[config.mk]
export PLATFORM = asap7
export DESIGN_NAME = shader_mem_sequencer
export DESIGN_NICKNAME = d
export VERILOG_FILES = /design/src/rtl/shader_mem_sequencer.sv
export SDC_FILE = /design/constraint.sdc
export NUM_CORES = 1
export LEC_CHECK = 0
export ABC_AREA = 0
export BUFFER_PORTS_ARGS = -buffer_cell BUFx2_ASAP7_75t_R
export CORE_MARGIN = 1.2
export CORE_UTILIZATION = 41
export CORNER = TC
export DETAILED_ROUTE_END_ITERATION = 8
export PLACE_DENSITY_LB_ADDON = 0.3
export SLEW_MARGIN = 10
export SYNTH_ARGS = -nofsm -noshare
export SYNTH_HDL_FRONTEND = slang
export SYNTH_SLANG_ARGS = --single-unit
[constraint.sdc]
# times in ps, capacitances in fF
create_clock -name clk_i -period 200 [get_ports clk_i]
set_clock_uncertainty 20 [all_clocks]
set_input_delay 10 -clock clk_i [delete_from_list [all_inputs] [get_ports clk_i]]
set_output_delay 10 -clock clk_i [all_outputs]
set_load 0.5 [all_outputs]
[src/rtl/shader_mem_sequencer.sv]
// shader_mem_sequencer: shares the circular instruction ring between SPI word loads and
// per-pixel shader sweeps, realigning the ring head to index 0 before every sweep.
module shader_mem_sequencer #(
    parameter int DEPTH = 8,
    parameter int WIDTH = 8
) (
    input  logic                     clk_i,
    input  logic                     rst_ni,
    input  logic                     pixel_start_i,
    input  logic                     wr_valid_i,
    output logic                     wr_ready_o,
    input  logic [WIDTH-1:0]         wr_data_i,
    input  logic                     wr_rewind_i,
    input  logic [WIDTH-1:0]         mem_head_i,
    output logic                     mem_shift_o,
    output logic                     mem_load_o,
    output logic [WIDTH-1:0]         mem_data_o,
    output logic                     exec_valid_o,
    output logic [WIDTH-1:0]         exec_instr_o,
    output logic                     exec_last_o,
    output logic                     busy_o,
    output logic [$clog2(DEPTH)-1:0] head_idx_o,
    output logic                     overrun_o
);
    localparam int AW = $clog2(DEPTH);
    typedef enum logic [1:0] {S_IDLE, S_ALIGN, S_EXEC} state_t;
    state_t           r_state, w_state_nxt;
    logic             r_pend, w_pend_nxt;
    logic [AW-1:0]    r_head, w_head_nxt;
    logic             r_shift, r_load, r_valid, r_last, r_ovr;
    logic [WIDTH-1:0] r_data;
    logic             w_wr_ready, w_wr_acc;
    // Head index as it will be after this cycle's shift (if any) lands.
    assign w_head_nxt = r_head + AW'(r_shift);
    assign w_wr_ready = (r_state == S_IDLE) && !pixel_start_i && !wr_rewind_i;
    assign w_wr_acc   = wr_valid_i && w_wr_ready;
    always_comb begin
        w_state_nxt = r_state;
        w_pend_nxt  = r_pend;
        case (r_state)
            S_IDLE: begin
                if (pixel_start_i) begin
                    w_state_nxt = (w_head_nxt == '0) ? S_EXEC : S_ALIGN;
                    w_pend_nxt  = 1'b1;
                end else if (wr_rewind_i && (w_head_nxt != '0)) begin
                    w_state_nxt = S_ALIGN;
                    w_pend_nxt  = 1'b0;
                end
            end
            S_ALIGN: begin
                w_pend_nxt = r_pend || pixel_start_i;
                if (w_head_nxt == '0) w_state_nxt = w_pend_nxt ? S_EXEC : S_IDLE;
            end
            S_EXEC: begin
                if (w_head_nxt == '0) w_state_nxt = S_IDLE;
            end
            default: w_state_nxt = S_IDLE;
        endcase
        if (w_state_nxt != S_ALIGN) w_pend_nxt = 1'b0;
    end
    // Outputs are registered from the next state so they line up with the state they describe.
    always_ff @(posedge clk_i or negedge rst_ni) begin
        if (!rst_ni) begin
            r_state <= S_IDLE;
            r_pend  <= 1'b0;
            r_head  <= '0;
            r_shift <= 1'b0;
            r_load  <= 1'b0;
            r_data  <= '0;
            r_valid <= 1'b0;
            r_last  <= 1'b0;
            r_ovr   <= 1'b0;
        end else begin
            r_state <= w_state_nxt;
            r_pend  <= w_pend_nxt;
            r_head  <= w_head_nxt;
            r_shift <= (w_state_nxt != S_IDLE) || w_wr_acc;
            r_load  <= w_wr_acc;
            r_data  <= w_wr_acc ? wr_data_i : '0;
            r_valid <= (w_state_nxt == S_EXEC);
            r_last  <= (w_state_nxt == S_EXEC) && (w_head_nxt == AW'(DEPTH - 1));
            r_ovr   <= r_ovr || ((r_state == S_EXEC) && pixel_start_i);
        end
    end
    assign wr_ready_o   = w_wr_ready;
    assign mem_shift_o  = r_shift;
    assign mem_load_o   = r_load;
    assign mem_data_o   = r_data;
    assign exec_valid_o = r_valid;
    assign exec_instr_o = r_valid ? mem_head_i : '0;
    assign exec_last_o  = r_last;
    assign busy_o       = (r_state != S_IDLE);
    assign head_idx_o   = r_head;
    assign overrun_o    = r_ovr;
endmodule
Word-level counts from Yosys, hierarchy flattened
Cells that the tools add are included.

storage, ports and cells
  register bits = 19
  latch bits = 0
  memory bits (writable) = 0
  bits in read-only memories = 0
  input port bits = 21
  memories kept = 0

cells by class
  $add $sub $neg = 1
  multiply operators = 0
  div/mod/pow operators = 0
  order comparisons = 0
  equality and inequality tests = 6
  shift operators = 0
  muxes and demuxes = 13
  bitwise operators = 0
  reduce and logical (&&, ||, !) cells = 18

operators with widths
  kind                count
  $mux 8              2
  $mux 2              6
  $logic_and 1x1->1   6
  $pmux 2 s3          1
  $reduce_bool 3->1   2
  $eq 2x2->1 const B  2
  $ne 4x2->1 const B  1
  $reduce_bool 2->1   2
  $add 3x1->3         1
  $eq 3x3->1 const B  1
  $logic_not 3->1     1
  $logic_or 1x1->1    3
  $mux 1              3
  $eq 2x1->1 const B  1
  $logic_not 1->1     2
  $logic_not 2->1     1
  $ne 2x1->1 const B  1
  $pmux 1 s2          1
  $reduce_and 2->1    1

Logic depth before layout (Yosys ltp)
Gate-level depths: netlist (run 1).

  word-level depth = 9
  depth in mapped cells = 5
  gate-level depth less buffers = 4

Worst setup path after synthesis (run 1)
No wires, ideal clock.

  kind = flip-flop to flip-flop
  from = register r_head[1], in the netlist head_idx_o[1]
  to = register r_state[1]
  setup time = 18.6 ps
  arrival time = 177.1 ps
  setup slack = -15.7 ps
  stages on the path, launching flop included = 5
  path buffers = 0
  cells stage by stage = DFFASRHQNx1 > AND4x1 > AO21x2 > AND3x1 > OR2x2

on the way
  word-level cells in the longest chain between the ends = 6

ends and longest elaborated chain
  what                      line  source
  start, declared           29    logic [AW-1:0] r_head, w_head_nxt;
  start signal, assigned    76    r_head <= w_head_nxt;
  $add 3x1->3 *             34    assign w_head_nxt = r_head + AW'(r_shift);
  $reduce_bool 3->1         45    end else if (wr_rewind_i && (w_head_nxt != '0)) begin
  $logic_and 1x1->1         45
  $mux 2                    45
  $mux 2                    42    if (pixel_start_i) begin
  $pmux 2 s3 *              40    case (r_state)
  named net w_state_nxt[1]  27    state_t r_state, w_state_nxt;
  end signal, assigned      74    r_state <= w_state_nxt;
  end, declared             27

Mark *: on every way through the listed nets, which the timed path passes. The rest lies on a longest branch.
A chain may end at the register's enable or synchronous reset.

==> results of run 1 <==
[power groups by stage]
stage | combinational (W) | sequential, W | clock, W
final | 0.000255 | 0.000136 | 0.0000650
after detailed placement | 0.000206 | 0.000137 | 0
after global routing | 0.000268 | 0.000137 | 0.0000679
after floorplan | 0.000117 | 0.000141 | 0
after CTS | 0.000242 | 0.000135 | 0.0000649
after global placement | 0.000203 | 0.000136 | 0
[synth_stat cells, drive strengths merged]
master,count
AOI211,1
XOR2,1
AND4,2
DFFASRHQN,18
NAND2,1
AND2,9
AOI21,1
NOR2,3
OAI21,1
INV,17
BUF,4
OR4,1
XNOR2,2
TIEHI,1
AO21,1
OR2,2
AND3,13
OR3,1
[flip-flops by register name (all words and copies together), names as in the netlist]
signal / count
exec_last_o: 1
head_idx_o: 3
mem_data_o: 8
mem_load_o: 1
mem_shift_o: 1
overrun_o: 1
r_pend: 1
r_state: 2
[cells by family (layout without fill, tap and decap cells)]
family                 count (synthesis)  count (layout)  synth area share, %
AO/OA/AOI/OAI                          4               4                 4.33
AND/OR/NAND/NOR                       32              32                 24.1
flip-flops                            18              18                 57.8
other                                  1              18                0.371
XOR/XNOR                               3               3                 4.08
buffers and inverters                 21             117                 9.27
[through the flow]
step / TNS [ps] / total power, W
CTS: -324 / 0.000442
detailed placement: -33.8 / 0.000343
finish: -338 / 0.000456
global route: -477 / 0.000472
global placement: -15.0 / 0.000339
floorplan: -31.7 / 0.000258
[worst max-delay path, cell delays in order, from the launching register on]
cell and delay, ps:
DFFASRHQNx1 76, INVx2 18, BUFx6f 22, AND2x2 20
BUFx2 17
[area by class of cell]
class | count | area (um^2) | share of cell area, %
clock buffer | 4 | 0.394 | 1.84
inverter | 17 | 0.802 | 3.75
multi-input combinational | 39 | 3.83 | 17.9
sequential | 18 | 6.82 | 31.9
tap | 38 | 1.11 | 5.18
tie | 18 | 0.787 | 3.68
timing repair buffer | 96 | 7.63 | 35.7
[how the worst min path moves through the flow]
stage	start	endpoint	slack, ps	cells after the start
after floorplan	rst_ni	exec_last_o	-31	0
after global placement	rst_ni	mem_data_o[7]	2	1
after detailed placement	rst_ni	mem_data_o[2]	3	1
after CTS	wr_data_i[1]	mem_data_o[1]	5	5
after global routing	wr_data_i[7]	mem_data_o[7]	5	5
final	wr_data_i[7]	mem_data_o[7]	6	5
[repair_timing]
item,CTS,global route
endpoints found under the hold margin,30,0
resized for setup,14,2
hold buffers,37,0
setup buffers,3,2
pin swaps,12,5
setup endpoints to repair,17,27
[per-layer routing]
layer / up-vias / global-route usage (%) / share of wire [%]
M7: - / 0 / 0
M2: 584 / 11.6 / 27
M1: 447 / - / -
M3: 104 / 14.8 / 52
M4: 38 / 2.71 / 12
M6: 0 / 0 / 0
M5: 0 / 3.63 / 8.6
==> impl_metrics.py, run 1 <==
metrics = {
    "status": {
        "status": "finished, violations left",
        "violations": "setup timing",
    },
    "placed_design": {
        "placed_cell_area_um2": 17.4,
        "portBuffers": 46,
        "dp_hpwl_um": 220,
        "dpl_worst_slack_ps": -15.9,
        "gp_congestion": 0.455,
        "placed_cells": 184,
    },
    "global_route": {
        "grt_usage_pct": 6.70,
        "grt_start_max_net_pins": 19,
        "grt_pass1_wl_um": 501,
        "first_global_vias": 1151,
        "overflow": 0,
    },
    "layout": {
        "final_cell_area_um2": 21.4,
        "finish.utilization_pct": 78.7,
        "drive_gt1_share_pct": 62.0,
        "final_nets": 214,
        "syn2layout_area_growth_pct": 81.2,
        "final_common_cell": "BUFx2",
        "n_antenna_cell": 0,
        "layout_common_cells": "80 x BUFx2, 18 x DFFASRHQNx1, 18 x TIEHIx1",
        "stdcell_count": 230,
        "fill_cells": 111,
    },
    "worst_setup_path": {
        "path_class": "reg2out",
        "cp-startpoint": "r_state[1]",
        "endpoint_kind": "output port",
        "cp.required_ps": 170,
        "crit_path_start_kind": "register",
        "worstRegToRegCells": 4,
        "rr_startpoint": "head_idx_o[1]",
        "cp_max_fo": 9,
        "endpoint": "exec_instr_o[4]",
        "regToRegSetupSlack_ps": -22,
        "reg2reg_to": "mem_shift_o",
        "arrival_ps": 198,
    },
    "synthesis": {
        "syn_area_um2": 11.8,
        "yosys.area.top_type": "DFFASRHQNx1",
        "syn_avg_cell_area_um2": 0.149,
        "yosysSeqAreaShare_pct": 57.8,
        "synth_cells": 79,
        "yosys.area.top_type_share_pct": 57.8,
        "yosysWarningCount": 1,
        "synth.ff_latch_count": 18,
        "synth_cell_types": 20,
        "synth_area_leaders": "DFFASRHQNx1 58%, AND3x1 9.6%, AND2x2 6.7%",
    },
    "power_and_ir_drop": {
        "p_sw_share_pct": 33.9,
        "p_per_area_nw_per_um2": 21300,
        "p_sw_w": 0.000154,
        "p_clk_share_pct": 14.3,
        "p_comb_share_pct": 56.0,
        "p_int_w": 0.000301,
        "power_frac_seq_pct": 29.7,
        "ir_drop_mv": 15.0,
        "power.leakage_nw": 18.0,
    },
    "timing": {
        "slew_headroom_pct": 76.4,
        "worst_slew_pin_slew_ps": 75.6,
        "holdWs_ps": 6.03,
        "layout_setup_ws_ps": -27.8,
        "timing_hold_violations_final": 0,
        "fmax_ghz": 4.39,
        "final.period_utilization_pct": 114,
        "grt_setup_unrepaired": "true",
        "period_minus_slack_ps": 228,
        "maxSlewViolCount": 0,
        "final-setup-viol-count": 23,
    },
    "cts": {
        "cts.reportedPaths.clkPinSlew_ps": 32,
        "htreeDepth": 1,
        "clock-sinks": 18,
        "tritoncts": "done",
        "numCtsBuffers": 3,
        "clock_latency_ps": 45,
        "cts-root-buf": "BUFx2",
        "clock_path_buffers": 2,
    },
    "route": {
        "dr.first_iter.drc_count": 3,
        "wl_m3_um": 169,
        "m2_length_um": 88,
        "firstDrtPassIters": 3,
        "drtAntennaViolNets": 0,
        "wl_m4_um": 40,
        "wirelength_um": 326,
        "viasPerCell": 5.10,
        "drcViolationCount": 0,
        "post_drt_wl_per_cell_um": 1.42,
        "vias": 1173,
    },
    "floorplan": {
        "fp.dieArea_um2": 60.3,
        "die_width_um": 7.76,
        "ios": 47,
        "core_area_um2": 27.1,
        "row_count": 19,
        "start_util_pct": 43.4,
        "fp.dieH_um": 7.76,
    },
    "run": {
        "drv_cap": 0,
    },
    "min_path": {
        "hp-class": "in2reg",
    },
}
No activity file was read; power rests on OpenSTA's default activity.
==> run 2, diff against run 1 <==
ABC_AREA = 1   (was 0)
CORE_UTILIZATION = 48   (was 41)
clock period = 230 ps   (was 200 ps; I/O delays follow)
==> run 2 against run 1 <==
Against the previous run: the run still ends with setup timing unresolved; sequential share of layout area fell by 4.6 points; cell count up 11%; clock-buffer cell count is the same; critical endpoint is now mem_shift_o; critical path type is now reg2reg; register-to-register slack lost 22 ps.
==> impl_metrics.py, run 2 <==
metrics = {
    "worst_setup_path": {
        "crit_chain": "INVx2 > AOI21x1 > OAI21x1 > NOR2x2 > OAI21x1 > AOI21x1 > NAND3x1",
        "crit_path_start_kind": "register",
        "max_stage_delay_ps": 86,
        "crit_family": "flip-flops",
        "path_class": "reg2reg",
        "slowest_stage": "DFFASRHQNx1",
        "endpoint_kind": "register",
        "cp_num_buf_inv": 1,
        "cp_max_fo": 4,
        "cp.required_ps": 240,
        "arrival_ps": 284,
    },
    "placed_design": {
        "dpl_worst_slack_ps": -40.7,
        "gp_congestion": 0.464,
        "portBuffers": 46,
        "placed_cells": 208,
        "dp_hpwl_um": 252,
    },
    "synthesis": {
        "synthFlopType": "DFFASRHQNx1",
        "synth_cells": 102,
        "synth_most_common_cell": "INVx1",
        "synth_cell_types": 21,
        "syn_area_um2": 14.2,
        "yosysSeqAreaShare_pct": 48.0,
        "synth_area_leaders": "DFFASRHQNx1 48%, INVx1 6.2%, AOI21x1 5.7%",
        "synth_commonest_cells": "20 x INVx1, 18 x DFFASRHQNx1, 9 x AND2x2, 9 x AND3x1, 8 x NOR2x1",
        "yosys.area.top_type": "DFFASRHQNx1",
        "postSynth.asyncResetShare_pct": 100,
        "syn_avg_cell_area_um2": 0.139,
        "yosys.area.top_type_share_pct": 48.0,
        "yosysWarningCount": 1,
        "synth.ff_latch_count": 18,
    },
    "global_route": {
        "grt_usage_pct": 9.25,
        "overflow": 0,
        "grt_start_max_net_pins": 19,
        "grt_pass1_wl_um": 668,
        "first_global_vias": 1401,
    },
    "floorplan": {
        "start_util_pct": 51.8,
        "die_width_um": 7.84,
        "fp.dieH_um": 7.84,
        "ios": 47,
        "core_area_um2": 27.4,
        "row_count": 19,
        "fp.dieArea_um2": 61.4,
    },
    "power_and_ir_drop": {
        "p_per_area_nw_per_um2": 22900,
        "ir_drop_mv": 13.7,
        "power.leakage_nw": 22.4,
    },
    "route": {
        "post_drt_wl_per_cell_um": 1.87,
        "vias": 1431,
        "firstDrtPassIters": 2,
        "viasPerCell": 5.59,
        "drtAntennaViolNets": 0,
        "dr.first_iter.drc_count": 21,
        "wirelength_um": 479,
        "drcViolationCount": 0,
    },
    "cts": {
        "clock-sinks": 18,
        "cts.reportedPaths.clkPinSlew_ps": 34,
        "clock_latency_ps": 48,
        "htreeDepth": 1,
        "numCtsBuffers": 3,
        "cts-root-buf": "BUFx2",
        "clock_path_buffers": 2,
        "tritoncts": "done",
    },
    "layout": {
        "largest_register_ffs": 8,
        "n_antenna_cell": 0,
        "drive_gt1_share_pct": 58.3,
        "stdcell_count": 256,
        "final_nets": 240,
        "finish.utilization_pct": 91.1,
        "layout_common_cells": "74 x BUFx2, 18 x INVx1, 18 x DFFASRHQNx1, 18 x TIEHIx1, 15 x BUFx3",
        "final_common_cell": "BUFx2",
        "syn2layout_area_growth_pct": 76.0,
    },
    "timing": {
        "period_minus_slack_ps": 274,
        "final.period_utilization_pct": 119,
        "maxSlewViolCount": 0,
        "layout_setup_ws_ps": -44.1,
        "final-setup-viol-count": 5,
        "grt_setup_unrepaired": "true",
        "fmax_ghz": 3.65,
        "timing_hold_violations_final": 0,
        "slew_headroom_pct": 75.9,
        "worst_slew_pin_slew_ps": 77.2,
    },
    "run": {
        "drv_cap": 0,
    },
    "status": {
        "status": "finished, violations left",
        "violations": "setup timing",
    },
    "min_path": {
        "hp-class": "in2reg",
    },
}
run 2: cell count changes in the layout (fill, tap and decap cells not counted), moves of 5 or more:
cell	previous run	this run
OAI21x1	1	7
BUFx6f	3	13
INVx1	13	18
AND2x4	0	9
AOI21x1	1	7
NOR2x1	3	8
AND3x1	13	8
AND2x2	9	1
BUFx2	80	74
run 2: worst min-delay path, stage by stage:
cell and delay [ps]:
BUFx2 15, BUFx2 18, BUFx2 27, AND3x1 20
run 2: timing repair:
action,in CTS,in global routing
cloned,1,0
setup endpoints to repair,21,23
endpoints found under the hold margin,33,0
hold buffers,35,0
setup buffers,7,2
gates resized for setup,6,29
pin swaps,6,11
run 2: area by class of cell:
class	instances	area [um^2]
clock buffer	4	0.394
fill	90	2.43
tap	38	1.11
inverter	23	1.08
timing repair buffer	100	8.50
sequential	18	6.82
multi-input combinational	55	6.30
tie	18	0.787
run 2: layer usage:
layer	GRT usage [%]	wire length [um]	share of wire (%)
M6	0	0	0
M2	14.7	119	25
M5	4.24	37	7.7
M4	4.20	57	12
M7	0	0	0
M3	21.7	264	55
run 2: cell families (layout without fill, tap and decap cells):
family,Yosys count,after routing,share of synthesized area [%]
DFF,18,18,48.0
AOI/OAI and AO/OA,17,17,13.4
and+or+nand+nor,36,36,24.8
other,1,18,0.308
buffers and inverters,28,127,11.1
xor gates and xnor gates,2,2,2.26
run 2: where the power goes:
part / switching (W) / internal, W / leakage [nW]
Sequential: 0.0000178 / 0.000106 / 2.86
Clock: 0.0000302 / 0.0000280 / 0.443
Combinational: 0.000193 / 0.000199 / 19.1
run 2: worst paths after layout:
path	start	end	slack [ps]	cells after the start
max in group asynchronous	rst_ni	r_state[1]	154	5
max	head_idx_o[1]	mem_shift_o	-44	7
max reg2reg	head_idx_o[1]	mem_shift_o	-44	7
min	wr_valid_i	mem_data_o[1]	4	4
min reg2reg	overrun_o	overrun_o	51	2
min in group asynchronous	rst_ni	mem_data_o[6]	11	5
run 2: through the flow:
step                      hold WS (ps)  TNS [ps]  total power, W  cell area, um^2
after global routing              2.24      -241        0.000591             25.0
after global placement            3.55      -111        0.000416             19.9
final                             3.69      -175        0.000573             25.0
after CTS                         2.42      -128        0.000517             23.6
after detailed placement          4.66      -143        0.000422             19.9
after floorplan                  -29.7     -75.2        0.000333             14.9
